## src/rtl/i2c_req_arbiter.sv

```systemverilog
// Round-robin arbiter sharing one i2c_master between NREQ single-byte requesters.
// Optional wait-state timeout is compiled in with `define I2C_ARB_TIMEOUT_EN.
module i2c_req_arbiter #(
    parameter int NREQ     = 4,
    parameter int IDLE_CYC = 16,
    parameter int TIMEOUT  = 1024
) (
    input  logic              clk,
    input  logic              rst,
    input  logic [NREQ-1:0]   req,
    input  logic [NREQ-1:0]   req_rd,
    input  logic [7*NREQ-1:0] req_addr,
    input  logic [8*NREQ-1:0] req_wdata,
    output logic [NREQ-1:0]   gnt,
    output logic [NREQ-1:0]   done,
    output logic [7:0]        rdata,
    output logic              ack_ok,
    output logic              err,
    output logic [2:0]        m_cmd,
    output logic [7:0]        m_inp,
    input  logic [7:0]        m_out,
    input  logic              m_stat,
    input  logic              bus_scl,
    input  logic              bus_sda
);
    localparam int IW = $clog2(NREQ);
    localparam int CW = $clog2(IDLE_CYC);
    localparam logic [CW-1:0] IDLE_LAST = CW'(IDLE_CYC - 1);
    localparam logic [IW-1:0] IDX_LAST  = IW'(NREQ - 1);

    if (NREQ < 2 || NREQ > 8 || IDLE_CYC <= 10 || TIMEOUT < 2) begin : g_param_check
        $error("i2c_req_arbiter: parameter out of range");
    end

    typedef enum logic [2:0] {
        IDLE, ARB, LD_ADDR, LD_DATA, GO, WAIT_START, WAIT_STOP, DONE
    } state_e;

    typedef enum logic [2:0] {
        CMD_NONE  = 3'd0,
        CMD_ADDR  = 3'd1,
        CMD_DATA  = 3'd2,
        CMD_READ  = 3'd3,
        CMD_WRITE = 3'd4
    } cmd_e;

    state_e          state, next_state;
    logic            scl_meta, scl_sync, sda_meta, sda_sync;
    logic [IW-1:0]   rr_ptr;
    logic [CW-1:0]   idle_cnt;
    logic            cur_rd;
    logic [6:0]      cur_addr;
    logic [7:0]      cur_wdata;
    logic            win_found;
    logic [IW-1:0]   win;
    logic            win_rd;
    logic [6:0]      win_addr;
    logic [7:0]      win_wdata;
    logic            waiting;
    logic            timed_out;
    logic            bus_idle;

    assign waiting  = (state == WAIT_START) || (state == WAIT_STOP);
    assign bus_idle = sda_sync && scl_sync;

    // Synchronizers reset to the idle (high) bus level.
    always_ff @(posedge clk or negedge rst) begin
        if (!rst) begin
            scl_meta <= 1'b1;
            scl_sync <= 1'b1;
            sda_meta <= 1'b1;
            sda_sync <= 1'b1;
        end else begin
            scl_meta <= bus_scl;
            scl_sync <= scl_meta;
            sda_meta <= bus_sda;
            sda_sync <= sda_meta;
        end
    end

    // First set request at or after rr_ptr, wrapping modulo NREQ.
    always_comb begin
        int unsigned c;
        win_found = 1'b0;
        win       = '0;
        win_rd    = 1'b0;
        win_addr  = '0;
        win_wdata = '0;
        for (int unsigned k = 0; k < NREQ; k++) begin
            c = 32'(rr_ptr) + k;
            if (c >= unsigned'(NREQ)) c = c - unsigned'(NREQ);
            if (!win_found && req[IW'(c)]) begin
                win_found = 1'b1;
                win       = IW'(c);
            end
        end
        for (int unsigned k = 0; k < NREQ; k++) begin
            if (IW'(k) == win) begin
                win_rd    = req_rd[k];
                win_addr  = req_addr[7*k +: 7];
                win_wdata = req_wdata[8*k +: 8];
            end
        end
    end

    always_ff @(posedge clk or negedge rst) begin
        if (!rst) state <= IDLE;
        else      state <= next_state;
    end

    always_comb begin
        next_state = state;
        case (state)
            IDLE:       if (|req) next_state = ARB;
            ARB:        next_state = win_found ? LD_ADDR : IDLE;
            LD_ADDR:    next_state = LD_DATA;
            LD_DATA:    next_state = GO;
            GO:         next_state = WAIT_START;
            WAIT_START: begin
                if (timed_out)      next_state = DONE;
                else if (!sda_sync) next_state = WAIT_STOP;
            end
            WAIT_STOP: begin
                if (timed_out)                            next_state = DONE;
                else if (bus_idle && idle_cnt == IDLE_LAST) next_state = DONE;
            end
            DONE:       next_state = IDLE;
            default:    next_state = IDLE;
        endcase
    end

    always_comb begin
        m_cmd = CMD_NONE;
        m_inp = '0;
        done  = '0;
        case (state)
            LD_ADDR: begin
                m_cmd = CMD_ADDR;
                m_inp = {1'b0, cur_addr};
            end
            LD_DATA: begin
                m_cmd = CMD_DATA;
                m_inp = cur_wdata;
            end
            GO:      m_cmd = cur_rd ? CMD_READ : CMD_WRITE;
            DONE:    done = gnt;
            default: ;
        endcase
    end

    // Results are captured on entry to DONE so they are already valid alongside the done pulse.
    always_ff @(posedge clk or negedge rst) begin
        if (!rst) begin
            gnt       <= '0;
            rr_ptr    <= '0;
            cur_rd    <= 1'b0;
            cur_addr  <= '0;
            cur_wdata <= '0;
            idle_cnt  <= '0;
            rdata     <= '0;
            ack_ok    <= 1'b0;
        end else begin
            if (state == ARB && win_found) begin
                gnt       <= {{(NREQ-1){1'b0}}, 1'b1} << win;
                rr_ptr    <= (win == IDX_LAST) ? '0 : win + 1'b1;
                cur_rd    <= win_rd;
                cur_addr  <= win_addr;
                cur_wdata <= win_wdata;
            end
            if (state == DONE) gnt <= '0;

            if (state == WAIT_STOP && bus_idle) idle_cnt <= idle_cnt + 1'b1;
            else                                idle_cnt <= '0;

            if (next_state == DONE) begin
                rdata  <= (cur_rd && !timed_out) ? m_out : '0;
                ack_ok <= cur_rd ? 1'b0 : m_stat;
            end
        end
    end

`ifdef I2C_ARB_TIMEOUT_EN
    localparam int TW = $clog2(TIMEOUT);
    localparam logic [TW-1:0] TO_LAST = TW'(TIMEOUT - 1);

    logic [TW-1:0] to_cnt;

    assign timed_out = waiting && (to_cnt == TO_LAST);

    always_ff @(posedge clk or negedge rst) begin
        if (!rst) begin
            to_cnt <= '0;
            err    <= 1'b0;
        end else begin
            if (state == GO)  to_cnt <= '0;
            else if (waiting) to_cnt <= to_cnt + 1'b1;
            if (next_state == DONE) err <= timed_out;
        end
    end
`else
    assign timed_out = 1'b0;
    assign err       = 1'b0;
`endif

endmodule
```

## config.mk

```make
export PLATFORM = ihp-sg13g2
export DESIGN_NAME = i2c_req_arbiter
export DESIGN_NICKNAME = d
export VERILOG_FILES = /design/src/rtl/i2c_req_arbiter.sv
export SDC_FILE = /design/constraint.sdc
export NUM_CORES = 1
export LEC_CHECK = 0
export ABC_CLOCK_PERIOD_IN_PS = 1100
export BUFFER_PORTS_ARGS = -buffer_cell sg13g2_buf_2
export CAP_MARGIN = 30
export CORE_UTILIZATION = 40
export CTS_CLUSTER_SIZE = 7
export DETAILED_ROUTE_END_ITERATION = 8
export PLACE_DENSITY = 0.74
export SLEW_MARGIN = 20
export SYNTH_ARGS = -nofsm -noshare
export SYNTH_HDL_FRONTEND = slang
export SYNTH_SLANG_ARGS = --single-unit
```

## constraint.sdc

```tcl
create_clock -name clk -period 1.1 [get_ports clk]
set_input_delay 0.22 -clock clk [delete_from_list [all_inputs] [get_ports clk]]
set_output_delay 0.22 -clock clk [all_outputs]
set_load 0.03 [all_outputs]
```

## Word-level counts from Yosys, hierarchy flattened

Index checks and enable logic that the tools add are counted.

| storage, ports and cells | value |
|---|---|
| register bits after elaboration | 42 |
| output and inout bits | 29 |
| word-level logic and storage cells | 105 |

| operators by class | value |
|---|---|
| $add $sub $neg | 9 |
| order comparisons | 8 |
| equal/unequal tests | 13 |
| shift operators | 1 |
| mux-type cells | 47 |
| reduce and logical (&&, ||, !) cells | 14 |

Operators with widths:

| kind | number |
|---|---|
| $mux 8 | 5 |
| $mux 7 | 4 |
| $pmux 3 s8 | 1 |
| $mux 2 | 10 |
| $mux 4 | 4 |
| $pmux 8 s2 | 1 |
| $eq 3x3->1 const B | 5 |
| $mux 1 | 13 |
| $lt 2x3->1 const B | 4 |
| $mux 3 | 4 |
| $ge 3x3->1 const B | 3 |
| $pmux 3 s3 | 1 |
| $bmux 1 s2 | 4 |
| $sub 2x1->2 const B | 4 |
| $logic_and 1x1->1 | 7 |
| $add 2x2->3 const B | 2 |
| $eq 3x2->1 const B | 2 |
| $add 4x1->4 const B | 1 |
| $eq 2x2->1 const A | 2 |
| $eq 4x4->1 const B | 1 |
| $reduce_or 4->1 | 1 |
| $shl 1x2->4 const A | 1 |
| $add 2x1->3 const B | 1 |
| $eq 3x1->1 const B | 1 |
| other kinds (8) | 10 |

## Logic depth before layout (Yosys ltp)

Gate-level depths: netlist of run 1.

| depth | value |
|---|---|
| depth after elaboration | 19 |
| depth in mapped cells | 7 |
| depth with buffers taken out | 5 |

## Worst setup path after synthesis of run 1

Ideal clock, no wire load.

| timing path | value |
|---|---|
| kind | register -> register |
| start point | register state[1] |
| end point | register rdata[6] |
| library setup time | 0.126 ns |
| arrival | 1.047 ns |
| data required time | 0.974 ns |
| setup slack | -0.073 ns |
| cell stages (with the launch flop) | 8 |
| path buffers | 2 |
| period minus slack after synthesis | 1.173 ns |
| path through | dfrbpq_1 -> buf_8 -> nand2b_1 -> or3_2 -> nor3_2 -> buf_8 -> nand3_1 -> o21ai_1 |

| between the ends | value |
|---|---|
| cells in the longest elaborated chain, start to end | 3 |

RTL lines:

| element | line | source |
|---|---|---|
| start, declared | 47 | `state_e state, next_state;` |
| start signal, assigned | 108 | `else state <= next_state;` |
| $eq 3x3->1, or another cell as far along | 113 | `case (state)` |
| $pmux 3 s8 (*) | 113 |  |
| $eq 3x3->1 (*) | 175 | `if (next_state == DONE) begin` |
| end signal, assigned | 176 | `rdata <= (cur_rd && !timed_out) ? m_out : '0;` |
| end, declared | 16 | `output logic [7:0] rdata,` |

Mark *: on every way between the ends. The rest lies on a longest branch, timed or not.
A chain may end at the register's enable or synchronous reset.

## Worst setup path in the final report of run 1

| timing path | value |
|---|---|
| start point | register state[2] |
| end point | register rdata[2] |

The elaborated chain is that of the path after synthesis.

==> summary.md, run 1 <==
| Metric | Value |
|---|---|
| IO Count | `110` |
| PortBufs | `108` |
| Hold crit path type | `input port to flip-flop` |
| Crit-path cells | `buf_1, nand2b_1, or3_2, nor3_2, buf_2, buf_8, nand3_1, o21ai_1` |
| Crit path DAT | `1290 ps` |
| Min Clock Period, post-route | `1200 ps` |
| R2r setup slk | `-100 ps` |
| # clock sinks | `42` |
| # diodes | `0` |
| Max-cap violation count | `0` |
| Row Count | `27` |
| CP required | `1190 ps` |
| Buf+Inv Stages, Crit Path | `3` |
| Syn nets | `364` |
| GRT Resource Usage Total | `0.0839` |
| Final Util | `0.653` |
| Final WL | `13,300 microns` |
| Final hold slack | `102 ps` |
| Commonest cells post-synth | `42 x dfrbpq_1, 37 x nand2_1, 31 x o21ai_1, 24 x a21oi_1, 20 x nor2_1` |
| Pre-CTS setup slack | `-144 ps` |
| CTS tree | `built` |
| Pins over their fanout limit | `0` |
| Area of the multi-input gates | `2260 sq um` |
| Fin cells | `482` |
| Syn-to-layout area delta | `55.7%` |
| Seq/Total Area, Yosys | `0.455` |
| Via count | `2,858` |
| Die area | `20,000 sq um` |
| Layout net count | `559` |
| Worst Path Max Fanout | `7` |
| Global placement routability congestion | `0.599` |
| RSZ-0062 raised after global routing | `yes` |
| Final Skew | `6.68 ps` |
| Die height | `141 microns` |
| #FFs+latches synth | `42` |
| Worst skew pair latency | `220 ps` |
| # setup viols final | `37` |
| Post-Synthesis Cell Area | `4520 sq um` |
| Power Dens Cells | `1010 nW/um^2` |
| Hold depth | `2` |
| Clk slew on worst S/H paths | `50 ps` |
| Filler cells | `500` |
| Detailed Routing Iterations Pass 1 | `4` |
| Largest area contributor in the netlist | `dfrbpq_1` |
| Num tapcells | `0` |
| Worst slew pin tran | `252 ps` |
| Core box area | `10,800 sq um` |
| Hold Crit Endpoint | `sda_meta$_DFF_PN1_` |
| CTS Root Cell | `buf_4` |
| Max H-tree Level | `3` |
| Post-route ant nets | `0` |
| Critical R2R Capture | `rdata[2]$_DFFE_PN0P_` |
| WS Path Type | `flip-flop to flip-flop` |
| Slew Limit Fails | `0` |
| Peak VDD IR | `10,900 uV` |
| CP endpoint kind | `flip-flop` |
| Largest net degree at the start of global routing | `9` |
| Count leader, synth | `dfrbpq_1` |
| Cts bufs inserted | `9` |
| Clock buffer depth | `2` |
| Hold buffers post-CTS | `0` |
| Mapped Cells | `283` |
| RR Startpoint | `state[2]$_DFF_PN0_` |
| Vias in the first global route | `2,959` |
| Drt drc | `0` |
| Crit path max-delay cell type | `dfrbpq_2` |
| Placed cell count | `437` |
| Slew HR | `0.899` |
| Fin worst setup slack | `-100 ps` |
| Avg WL per Cell | `27.5 microns` |
| Yosys Warn Count | `1` |
| Yosys top cell area share | `0.455` |
| Die width | `141 microns` |
| First-pass GRT wire length | `18,900 microns` |
| CP delay by family, top | `simple AND/OR/NAND/NOR gates` |
| Post-synthesis cell type count | `35` |
| Gr ovfl total | `0` |
| Avg Cell Area, Syn | `16.0 sq um` |
| Synth area leaders | `dfrbpq_1 46%, o21ai_1 6.2%, nand2_1 5.9%, a221oi_1 5.5%, or4_1 5.1%` |
| Failing checks | `negative setup slack` |
| Min-Delay Startpoint | `bus_sda` |
| Status | `finished, violations left` |
| Main flop type after synthesis | `dfrbpq_1` |
| Sequential cell area | `2070 sq um` |
| Reg2Reg Depth | `8` |
| LEAKAGE | `305 nW` |
| Max Clock Freq | `833 MHz` |
| Startpoint types | `flip-flop` |
| Initial cell density of the core | `0.419` |
| Hold Violations, Final | `0` |
| Period utilization | `1.09` |
| CP max stage delay | `230 ps` |
| Share of cells above drive strength 1 | `0.471` |
| Post-DP HPWL | `9600 microns` |
| Initial antenna violation count | `0` |
| Via density | `5.93` |
| Iter 0 DRT Violations | `238` |
-- registers in the layout, summed over array words and instances, names as in the netlist, 2 cells and up --
| register | count |
|---|---|
| cur_wdata | 8 |
| rdata | 8 |
| cur_addr | 7 |
| gnt | 4 |
| idle_cnt | 4 |
| state | 3 |
| rr_ptr | 2 |
-- placed cells by master, fill, tap and decap left out, drive strengths merged --
master | netlist | routed
a21o | 2 | 2
a21oi | 25 | 25
a221oi | 17 | 17
and2 | 5 | 5
and3 | 2 | 2
buf | 23 | 216
dfrbpq | 42 | 42
inv | 15 | 21
mux2 | 2 | 2
nand2 | 37 | 37
nand2b | 5 | 5
nand3 | 14 | 14
nand3b | 3 | 3
nor2 | 21 | 21
nor2b | 6 | 6
nor3 | 5 | 5
nor4 | 2 | 2
o21ai | 31 | 31
or2 | 1 | 1
or3 | 2 | 2
or4 | 17 | 17
tielo | 1 | 1
xnor2 | 4 | 4
xor2 | 1 | 1
-- kinds of logic (layout without fill, tap and decap cells) --
family	count (synthesis)	after routing	synth area share
buffers and inverters	38	237	0.0927
other	1	1	0.00161
xor gates and xnor gates	5	5	0.0161
muxes	2	2	0.00843
DFF	42	42	0.455
AOI/OAI and AO/OA	75	75	0.174
and+or+nand+nor	120	120	0.252
-- final cells by class --
type | count | share of cell area
Sequential cell | 42 | 0.294
Clock inverter | 6 | 0.00464
Clock buffer | 9 | 0.0186
Tie cell | 1 | 0.00103
Timing Repair Buffer | 207 | 0.348
Inverter | 15 | 0.0124
Multi-Input combinational cell | 202 | 0.322
-- through the flow --
stage               area, sq um  total power, W  setup TNS [ps]
CTS                        6590         0.00642            -602
floorplan                  4600         0.00440           -1060
finish                     7040         0.00708           -1680
global route               7040         0.00745           -4230
detailed placement         5930         0.00518           -2070
global placement           5930         0.00511           -1550
-- power breakdown --
part	switching [W]	internal, W
Clock	0.000359	0.000317
Combinational	0.00166	0.00187
Sequential	0.000244	0.00264
-- worst max path at each step --
stage,start,end,cells past startpoint,slack (ps)
4_1_cts,state[2]$_DFF_PN0_,done[0],4,-50
3_5_place_dp,req[1],cur_wdata[7]$_DFFE_PN0P_,7,-140
5_1_grt,state[2]$_DFF_PN0_,rdata[4]$_DFFE_PN0P_,8,-160
3_3_place_gp,req[0],cur_addr[4]$_DFFE_PN0P_,9,-120
6_report,state[2]$_DFF_PN0_,rdata[2]$_DFFE_PN0P_,8,-100
2_1_floorplan,req[0],cur_wdata[1]$_DFFE_PN0P_,7,-60
-- worst reg2reg max path: cells and delay by family (launching register included) --
family / cells / stage delay, ps
AOI/OAI and AO/OA: 1 / 70
buffers and inverters: 3 / 290
DFF: 1 / 230
and+or+nand+nor: 4 / 490
-- per-layer routing --
| metal | track usage | routed length, microns | vias to the layer above |
|---|---|---|---|
| Metal2 | 0.215 | 6820 | 1294 |
| Metal5 | 0 | 22 | - |
| Metal3 | 0.127 | 5430 | 134 |
| Metal1 | - | - | 1428 |
| Metal4 | 0.00466 | 1010 | 2 |
-- what timing repair did --
action,4_1_cts,5_1_grt
resized for setup,61,54
setup buffers,22,14
endpoints found under the setup margin,42,47
hold endpoints to repair,0,0
pin swaps,7,31
Power figures use the tool's default switching activity.
==> run 2, diff against run 1 <==
- BUFFER_PORTS_ARGS: -buffer_cell sg13g2_buf_2 -> -buffer_cell sg13g2_buf_4
==> run 2 against run 1 <==
The run still ends with negative setup slack unresolved. Sequential power barely moved. Sequential share of layout area fell by 0.97 points. Non-clock buffer count fell by 12. Via count fell by 4.1%. Register-to-register slack barely moved. Combinational power fell by 7.1%. Setup slack got worse by 11 ps. Final cell count fell by 2.5%. Critical endpoint is now gnt[0]$_DFFE_PN0P_.
==> summary.md, run 2 (same netlist as run 1, synthesis figures left out) <==
| Metric | Value |
|---|---|
| Sequential cell area | `2070 sq um (about the same)` |
| Hold Violations, Final | `0 (unchanged)` |
| Fin cells | `470 (-2.5%)` |
| Tot Pwr | `0.00680 W (-4.0%)` |
| Area of the multi-input gates | `2180 sq um (-3.5%)` |
| Drt drc | `0 (unchanged)` |
| IO Count | `110 (unchanged)` |
| Power Dens Cells | `935 nW/um^2 (-7.1%)` |
| CP endpoint kind | `flip-flop` |
| Hold crit path type | `input port to flip-flop` |
| Share of cells above drive strength 1 | `0.447 (-0.0241)` |
| Initial cell density of the core | `0.419 (unchanged)` |
| RSZ-0062 raised after global routing | `yes` |
| Failing checks | `negative setup slack` |
| Via density | `5.83 (-1.6%)` |
| Final hold slack | `110 ps (+8.87 ps)` |
| Initial antenna violation count | `0 (unchanged)` |
| LEAKAGE | `296 nW (-3.0%)` |
| CTS tree | `built` |
| Largest net degree at the start of global routing | `9 (unchanged)` |
| Startpoint types | `flip-flop` |
| Via count | `2,742 (-4.1%)` |
| Buf+Inv Stages, Crit Path | `3 (unchanged)` |
| Crit path top cell by count | `buf_2` |
| Row Count | `27 (unchanged)` |
| CP required | `1210 ps (+20 ps)` |
| Leading cell types in the layout, fill and taps excluded | `107 x buf_4, 38 x buf_1, 37 x dfrbpq_1` |
| CP delay by family, top | `buffers and inverters` |
| PortBufs | `108 (unchanged)` |
| Slew HR | `0.900 (+0.00113)` |
| CTS Root Cell | `buf_4` |
| Fin worst setup slack | `-111 ps (-10.7 ps)` |
| Commonest non-fill, non-tap cell in the layout | `buf_4` |
| CP max stage delay | `210 ps (-20 ps)` |
| Max H-tree Level | `3 (unchanged)` |
| # diodes | `0 (unchanged)` |
| First-pass GRT wire length | `19,200 microns (+1.4%)` |
| Vias in the first global route | `2,912 (-1.6%)` |
| R2r setup slk | `-110 ps (about the same)` |
| GRT Resource Usage Total | `0.0860 (+0.00208)` |
| Placed cell count | `433 (-0.92%)` |
| Slew Limit Fails | `0 (unchanged)` |
| Crit path max-delay cell type | `dfrbpq_2` |
| Layout net count | `547 (-2.1%)` |
| Max Clock Freq | `826 MHz (-0.88%)` |
| Die height | `141 microns (unchanged)` |
| Status | `finished, violations left` |
| # clock sinks | `42 (unchanged)` |
| # setup viols final | `41 (+11%)` |
| Worst skew pair latency | `230 ps (about the same)` |
| Die area | `20,000 sq um (unchanged)` |
| Worst Path Max Fanout | `5 (-2)` |
| Max-cap violation count | `0 (unchanged)` |
| Gr ovfl total | `0 (unchanged)` |
| Core box area | `10,800 sq um (unchanged)` |
| Period utilization | `1.10 (+0.00971)` |
| Final Skew | `5.24 ps (-1.44 ps)` |
| Die width | `141 microns (unchanged)` |
| Num tapcells | `0 (unchanged)` |
| Global placement routability congestion | `0.593 (-1.1%)` |
| Pins over their fanout limit | `0 (unchanged)` |
| Post-route ant nets | `0 (unchanged)` |
| Cts bufs inserted | `9 (unchanged)` |
| Largest regs | `cur_wdata: 8 flops, rdata: 8 flops, cur_addr: 7 flops` |
| Avg WL per Cell | `27.0 microns (-2.1%)` |
| Peak VDD IR | `11,600 uV (+6.6%)` |
| Detailed Routing Iterations Pass 1 | `4 (unchanged)` |
| Post-DP HPWL | `9990 microns (+4.1%)` |
| Iter 0 DRT Violations | `182 (-24%)` |
| Worst slew pin tran | `250 ps (-2.82 ps)` |
| Crit path DAT | `1320 ps (+30 ps)` |
| Crit-path cells | `buf_2, nand2_2, a221oi_1, buf_2, nor2b_2, nor2_2, buf_2, a21o_1` |
| Final WL | `12,700 microns (-4.5%)` |
| Filler cells | `493 (-1.4%)` |
| Clock buffer depth | `2 (unchanged)` |
| Pre-CTS setup slack | `-135 ps (+9.24 ps)` |
| Clk slew on worst S/H paths | `50 ps (about the same)` |
| WS Path Type | `flip-flop to flip-flop` |
| Min Clock Period, post-route | `1210 ps (+10.7 ps)` |
| Syn-to-layout area delta | `60.9%` |
==> run 2: area by class of cell <==
type                    instances  share of cell area
clock buffers                   9              0.0180
clock inverters                 6             0.00449
inverters                      15              0.0120
multi-input cells             202               0.300
flip-flops and latches         42               0.284
tie cells                       1            0.000998
repair buffers                195               0.380
==> run 2: stage by stage <==
step / instance area (sq um) / TNS (ps) / utilization
6_report: 7270 / -2650 / 0.675
5_1_grt: 7270 / -5770 / 0.675
4_1_cts: 6940 / -2430 / 0.644
3_5_place_dp: 6550 / -2350 / 0.607
3_3_place_gp: 6550 / -1910 / 0.607
2_1_floorplan: 4600 / -1060 / -
==> run 2: path summary, 6_finish.rpt <==
| kind | start | endpoint | cells past startpoint |
|---|---|---|---|
| min in group asynchronous | rst | state[1]$_DFF_PN0_ | 1 |
| hold / removal | bus_sda | sda_meta$_DFF_PN1_ | 2 |
| max in group asynchronous | rst | cur_wdata[3]$_DFFE_PN0P_ | 3 |
| hold reg to reg | sda_meta$_DFF_PN1_ | sda_sync$_DFF_PN1_ | 0 |
| setup reg to reg | rr_ptr[1]$_DFFE_PN0P_ | gnt[0]$_DFFE_PN0P_ | 8 |
| setup / recovery | rr_ptr[1]$_DFFE_PN0P_ | gnt[0]$_DFFE_PN0P_ | 8 |
==> run 2: metal layers <==
| metal | part of all wire | vias to the layer above | GRT usage | wire length, microns |
|---|---|---|---|---|
| Metal5 | 0 | - | 0 | 0 |
| Metal4 | 0.037 | 0 | 0.00187 | 471 |
| Metal3 | 0.42 | 84 | 0.127 | 5330 |
| Metal2 | 0.54 | 1251 | 0.227 | 6880 |
| Metal1 | - | 1407 | - | - |
==> run 2: worst reg2reg max path, stage by stage (launching register included) <==
cell and delay, ps:
dfrbpq_2 210, buf_2 80, nand2_2 60, a221oi_1 190, buf_2 140, nor2b_2 40, nor2_2 140, buf_2 130
a21o_1 110
==> run 2: timing repair <==
action,CTS,global route
setup buffers,15,12
hold buffers,0,0
resized for setup,29,41
gates cloned,0,0
pin swaps,19,20
setup endpoints to repair,37,46
==> run 2: power breakdown <==
part	internal (W)	switching [W]
clock	0.000317	0.000356
combinational	0.00173	0.00155
sequential	0.00263	0.000217
total	0.00468	0.00212
==> run 3, diff against run 2 <==
- ABC_AREA: default -> 1
- ABC_CLOCK_PERIOD_IN_PS: 1100 -> 1450
- CORE_ASPECT_RATIO: default -> 0.9
- PLACE_DENSITY: 0.74 -> 0.7
- clock period: 1.1 -> 1.45 ns (I/O delays scaled with it)
==> run 3 against run 2 <==
The run still ends with negative setup slack unresolved. First-iteration DRC count down 19%. Clock skew up 2.7 ps. Hold slack better by 72 ps. Power up 5.0%. Area after synthesis up 9.1%. Core utilization down 5.0 points. Global-route usage down 0.55 points. Critical path depth up 7. Via count up 5.4%.
==> summary.md, run 3 <==
| Metric | Value |
|---|---|
| Final Util | `0.624 (-0.0503)` |
| Share of cells above drive strength 1 | `0.365 (-0.0819)` |
| Power Dens Cells | `961 nW/um^2 (+2.8%)` |
| Slew Limit Fails | `0 (unchanged)` |
| Status | `finished, violations left` |
| CP endpoint | `cur_wdata[4]$_DFFE_PN0P_` |
| Avg Cell Area, Syn | `13.1 sq um (-18%)` |
| Yosys Warn Count | `1 (unchanged)` |
| Startpoint types | `flip-flop` |
| Post-Synthesis Cell Area | `4930 sq um (+9.1%)` |
| Mapped Cells | `377 (+33%)` |
| Detailed Routing Iterations Pass 1 | `4 (unchanged)` |
| Num tapcells | `0 (unchanged)` |
| Iter 0 DRT Violations | `148 (-19%)` |
| Layout net count | `636 (+16%)` |
| Max H-tree Level | `3 (unchanged)` |
| CTS tree | `built` |
| Die area | `21,300 sq um (+6.9%)` |
| CP required | `1550 ps (+340 ps)` |
| Tot Pwr | `0.00715 W (+5.0%)` |
| Metal3 routed WL | `4800 microns (-10%)` |
| # clock sinks | `42 (unchanged)` |
| Drt drc | `0 (unchanged)` |
| Failing checks | `negative setup slack` |
| First-pass GRT wire length | `19,900 microns (+3.9%)` |
| Worst skew pair latency | `220 ps (about the same)` |
| LEAKAGE | `338 nW (+14%)` |
| Gr ovfl total | `0 (unchanged)` |
| Buf+Inv Stages, Crit Path | `5 (+2)` |
| Syn-to-layout area delta | `50.7%` |
| Commonest non-fill, non-tap cell in the layout | `buf_4` |
| Worst setup startpoint | `rr_ptr[0]$_DFFE_PN0P_` |
| PortBufs | `108 (unchanged)` |
| IO Count | `110 (unchanged)` |
| RSZ-0062 raised after global routing | `yes` |
| CP endpoint kind | `flip-flop` |
| DR WL Metal4 | `339 microns (-28%)` |
| Post-DP HPWL | `10,300 microns (+2.8%)` |
| Die width | `152 microns (+7.6%)` |
| Period utilization | `1.04 (-0.0569)` |
| Pins over their fanout limit | `0 (unchanged)` |
| GRT Resource Usage Total | `0.0805 (-0.00545)` |
| Largest net degree at the start of global routing | `9 (unchanged)` |
| Post-route ant nets | `0 (unchanged)` |
| Peak VDD IR | `13,800 uV (+19%)` |
| Leading cell types in the layout, fill and taps excluded | `120 x buf_4, 64 x nand3_1, 49 x inv_1` |
| R2r setup slk | `-60 ps (+50 ps)` |
| Die height | `140 microns (-0.68%)` |
| Fin cells | `559 (+19%)` |
| Initial antenna violation count | `0 (unchanged)` |
| Crit path max-delay cell type | `dfrbpq_2` |
| Main flop type after synthesis | `dfrbpq_1` |
| Final Skew | `7.99 ps (+2.75 ps)` |
| WS Path Type | `flip-flop to flip-flop` |
| Critical path depth | `15 (+7)` |
| Hold Violations, Final | `0 (unchanged)` |
| Placed cell count | `523 (+21%)` |
| CP delay by family, top | `simple AND/OR/NAND/NOR gates` |
| Max-cap violation count | `0 (unchanged)` |
| RR Startpoint | `rr_ptr[0]$_DFFE_PN0P_` |
| CP max stage delay | `210 ps (about the same)` |
| Min Clock Period, post-route | `1510 ps (+303 ps)` |
| Critical R2R Capture | `cur_wdata[4]$_DFFE_PN0P_` |
| Initial cell density of the core | `0.414 (-0.00509)` |
| # diodes | `0 (unchanged)` |
| Final WL | `12,500 microns (-1.8%)` |
| Hold crit path type | `input port to flip-flop` |
| Filler cells | `638 (+29%)` |
| Fin worst setup slack | `-63.5 ps (+47.3 ps)` |
| Crit path DAT | `1620 ps (+300 ps)` |
| Crit-path cells | `buf_8, inv_8, nand2_1, nand2_2, nand2_2, nand2_2, buf_2, nor4_2, nor2_2, buf_8, buf_8, nand3_1, nand3_1, nor2b_1, nor2b_1` |
| Seq/Total Area, Yosys | `0.417 (-0.0380)` |
| Global placement routability congestion | `0.568 (-4.2%)` |
| Via count | `2,889 (+5.4%)` |
| Commonest cells post-synth | `64 x nand2_1, 64 x nand3_1, 44 x inv_1, 42 x dfrbpq_1, 42 x nor2b_1` |
| Largest area contributor in the netlist | `dfrbpq_1` |
| Syn nets | `458 (+26%)` |
| # setup viols final | `16 (-61%)` |
| Largest regs | `cur_wdata: 8 flops, rdata: 8 flops, cur_addr: 7 flops` |
| Core box area | `11,900 sq um (+10%)` |
| Yosys top cell area share | `0.417 (-0.0380)` |
| Via density | `5.17 (-11%)` |
| CTS Root Cell | `buf_4` |
| #FFs+latches synth | `42 (unchanged)` |
| Clock buffer depth | `2 (unchanged)` |
| Vias in the first global route | `3,065 (+5.3%)` |
| Clk slew on worst S/H paths | `50 ps (about the same)` |
| Synth area leaders | `dfrbpq_1 42%, nand3_1 12%, nand2_1 9.4%, nor2b_1 7.7%, inv_1 4.9%` |
| Post-synthesis cell type count | `27 (-23%)` |
| Slew HR | `0.903 (+0.00271)` |
| Row Count | `27 (unchanged)` |
| Worst Path Max Fanout | `8 (+3)` |
| Cts bufs inserted | `9 (unchanged)` |
| Reg2Reg Depth | `15 (+7)` |
| Avg WL per Cell | `22.3 microns (-17%)` |
| Worst slew pin tran | `243 ps (-6.79 ps)` |
| Max Clock Freq | `661 MHz (-20%)` |
| Metal2 wire length | `7310 microns (+6.4%)` |
-- run 3: metrics by stage --
| stage | setup slack (ps) | TNS [ps] | hold WS (ps) | instance area (sq um) |
|---|---|---|---|---|
| 3_3_place_gp | -65.8 | -417 | 187 | 6890 |
| 5_1_grt | -189 | -2900 | 171 | 7430 |
| 6_report | -63.5 | -406 | 182 | 7430 |
| 2_1_floorplan | 165 | 0 | 184 | 4930 |
| 4_1_cts | -14.4 | -25.5 | 178 | 7240 |
| 3_5_place_dp | -134 | -1260 | 193 | 6890 |
-- run 3: cell type report --
| type | instances | area, sq um | area share |
|---|---|---|---|
| multi-input combinational | 273 | 2530 | 0.340 |
| timing repair buffer | 183 | 2410 | 0.324 |
| sequential | 42 | 2060 | 0.278 |
| inverter | 45 | 259 | 0.0349 |
| clock buffer | 9 | 131 | 0.0176 |
| clock inverter | 6 | 32.7 | 0.00439 |
| tie | 1 | 7.26 | 0.000976 |
-- run 3: logic make-up (layout without fill, tap and decap cells) --
| kind of cell | after synthesis | count (layout) | synth area share |
|---|---|---|---|
| AND/OR/NAND/NOR | 234 | 234 | 0.412 |
| buffers and inverters | 61 | 243 | 0.0920 |
| flip-flops | 42 | 42 | 0.417 |
| AO/OA/AOI/OAI | 36 | 36 | 0.0684 |
| XOR/XNOR | 3 | 3 | 0.00883 |
| other | 1 | 1 | 0.00147 |
-- run 3: worst min path at each step --
stage                                   from            endpoint  slack [ps]  depth (start not counted)
after global placement    scl_meta$_DFF_PN1_  scl_sync$_DFF_PN1_         190                          0
after global routing                 bus_sda  sda_meta$_DFF_PN1_         170                          2
after CTS                            bus_sda  sda_meta$_DFF_PN1_         180                          2
after detailed placement  sda_meta$_DFF_PN1_  sda_sync$_DFF_PN1_         190                          0
final                                bus_sda  sda_meta$_DFF_PN1_         180                          2
after floorplan           scl_meta$_DFF_PN1_  scl_sync$_DFF_PN1_         180                          0
-- run 3: power by group --
part / internal [W] / total (W) / switching, W
Clock: 0.000241 / 0.000510 / 0.000269
Sequential: 0.00200 / 0.00213 / 0.000124
Combinational: 0.00221 / 0.00451 / 0.00230
-- run 3: per-layer routing --
layer | global-route usage | vias up | part of all wire
Metal3 | 0.113 | 43 | 0.39
Metal4 | 0.00415 | 0 | 0.027
Metal1 | - | 1600 | -
Metal5 | 0 | - | 0
Metal2 | 0.220 | 1246 | 0.59
-- run 3: what timing repair did --
action                     CTS  global route
pin swaps                   15            11
hold buffers                 0             0
setup endpoints to repair   24            33
resized for setup           23            29
setup buffers               15             9
gates cloned                 0             0
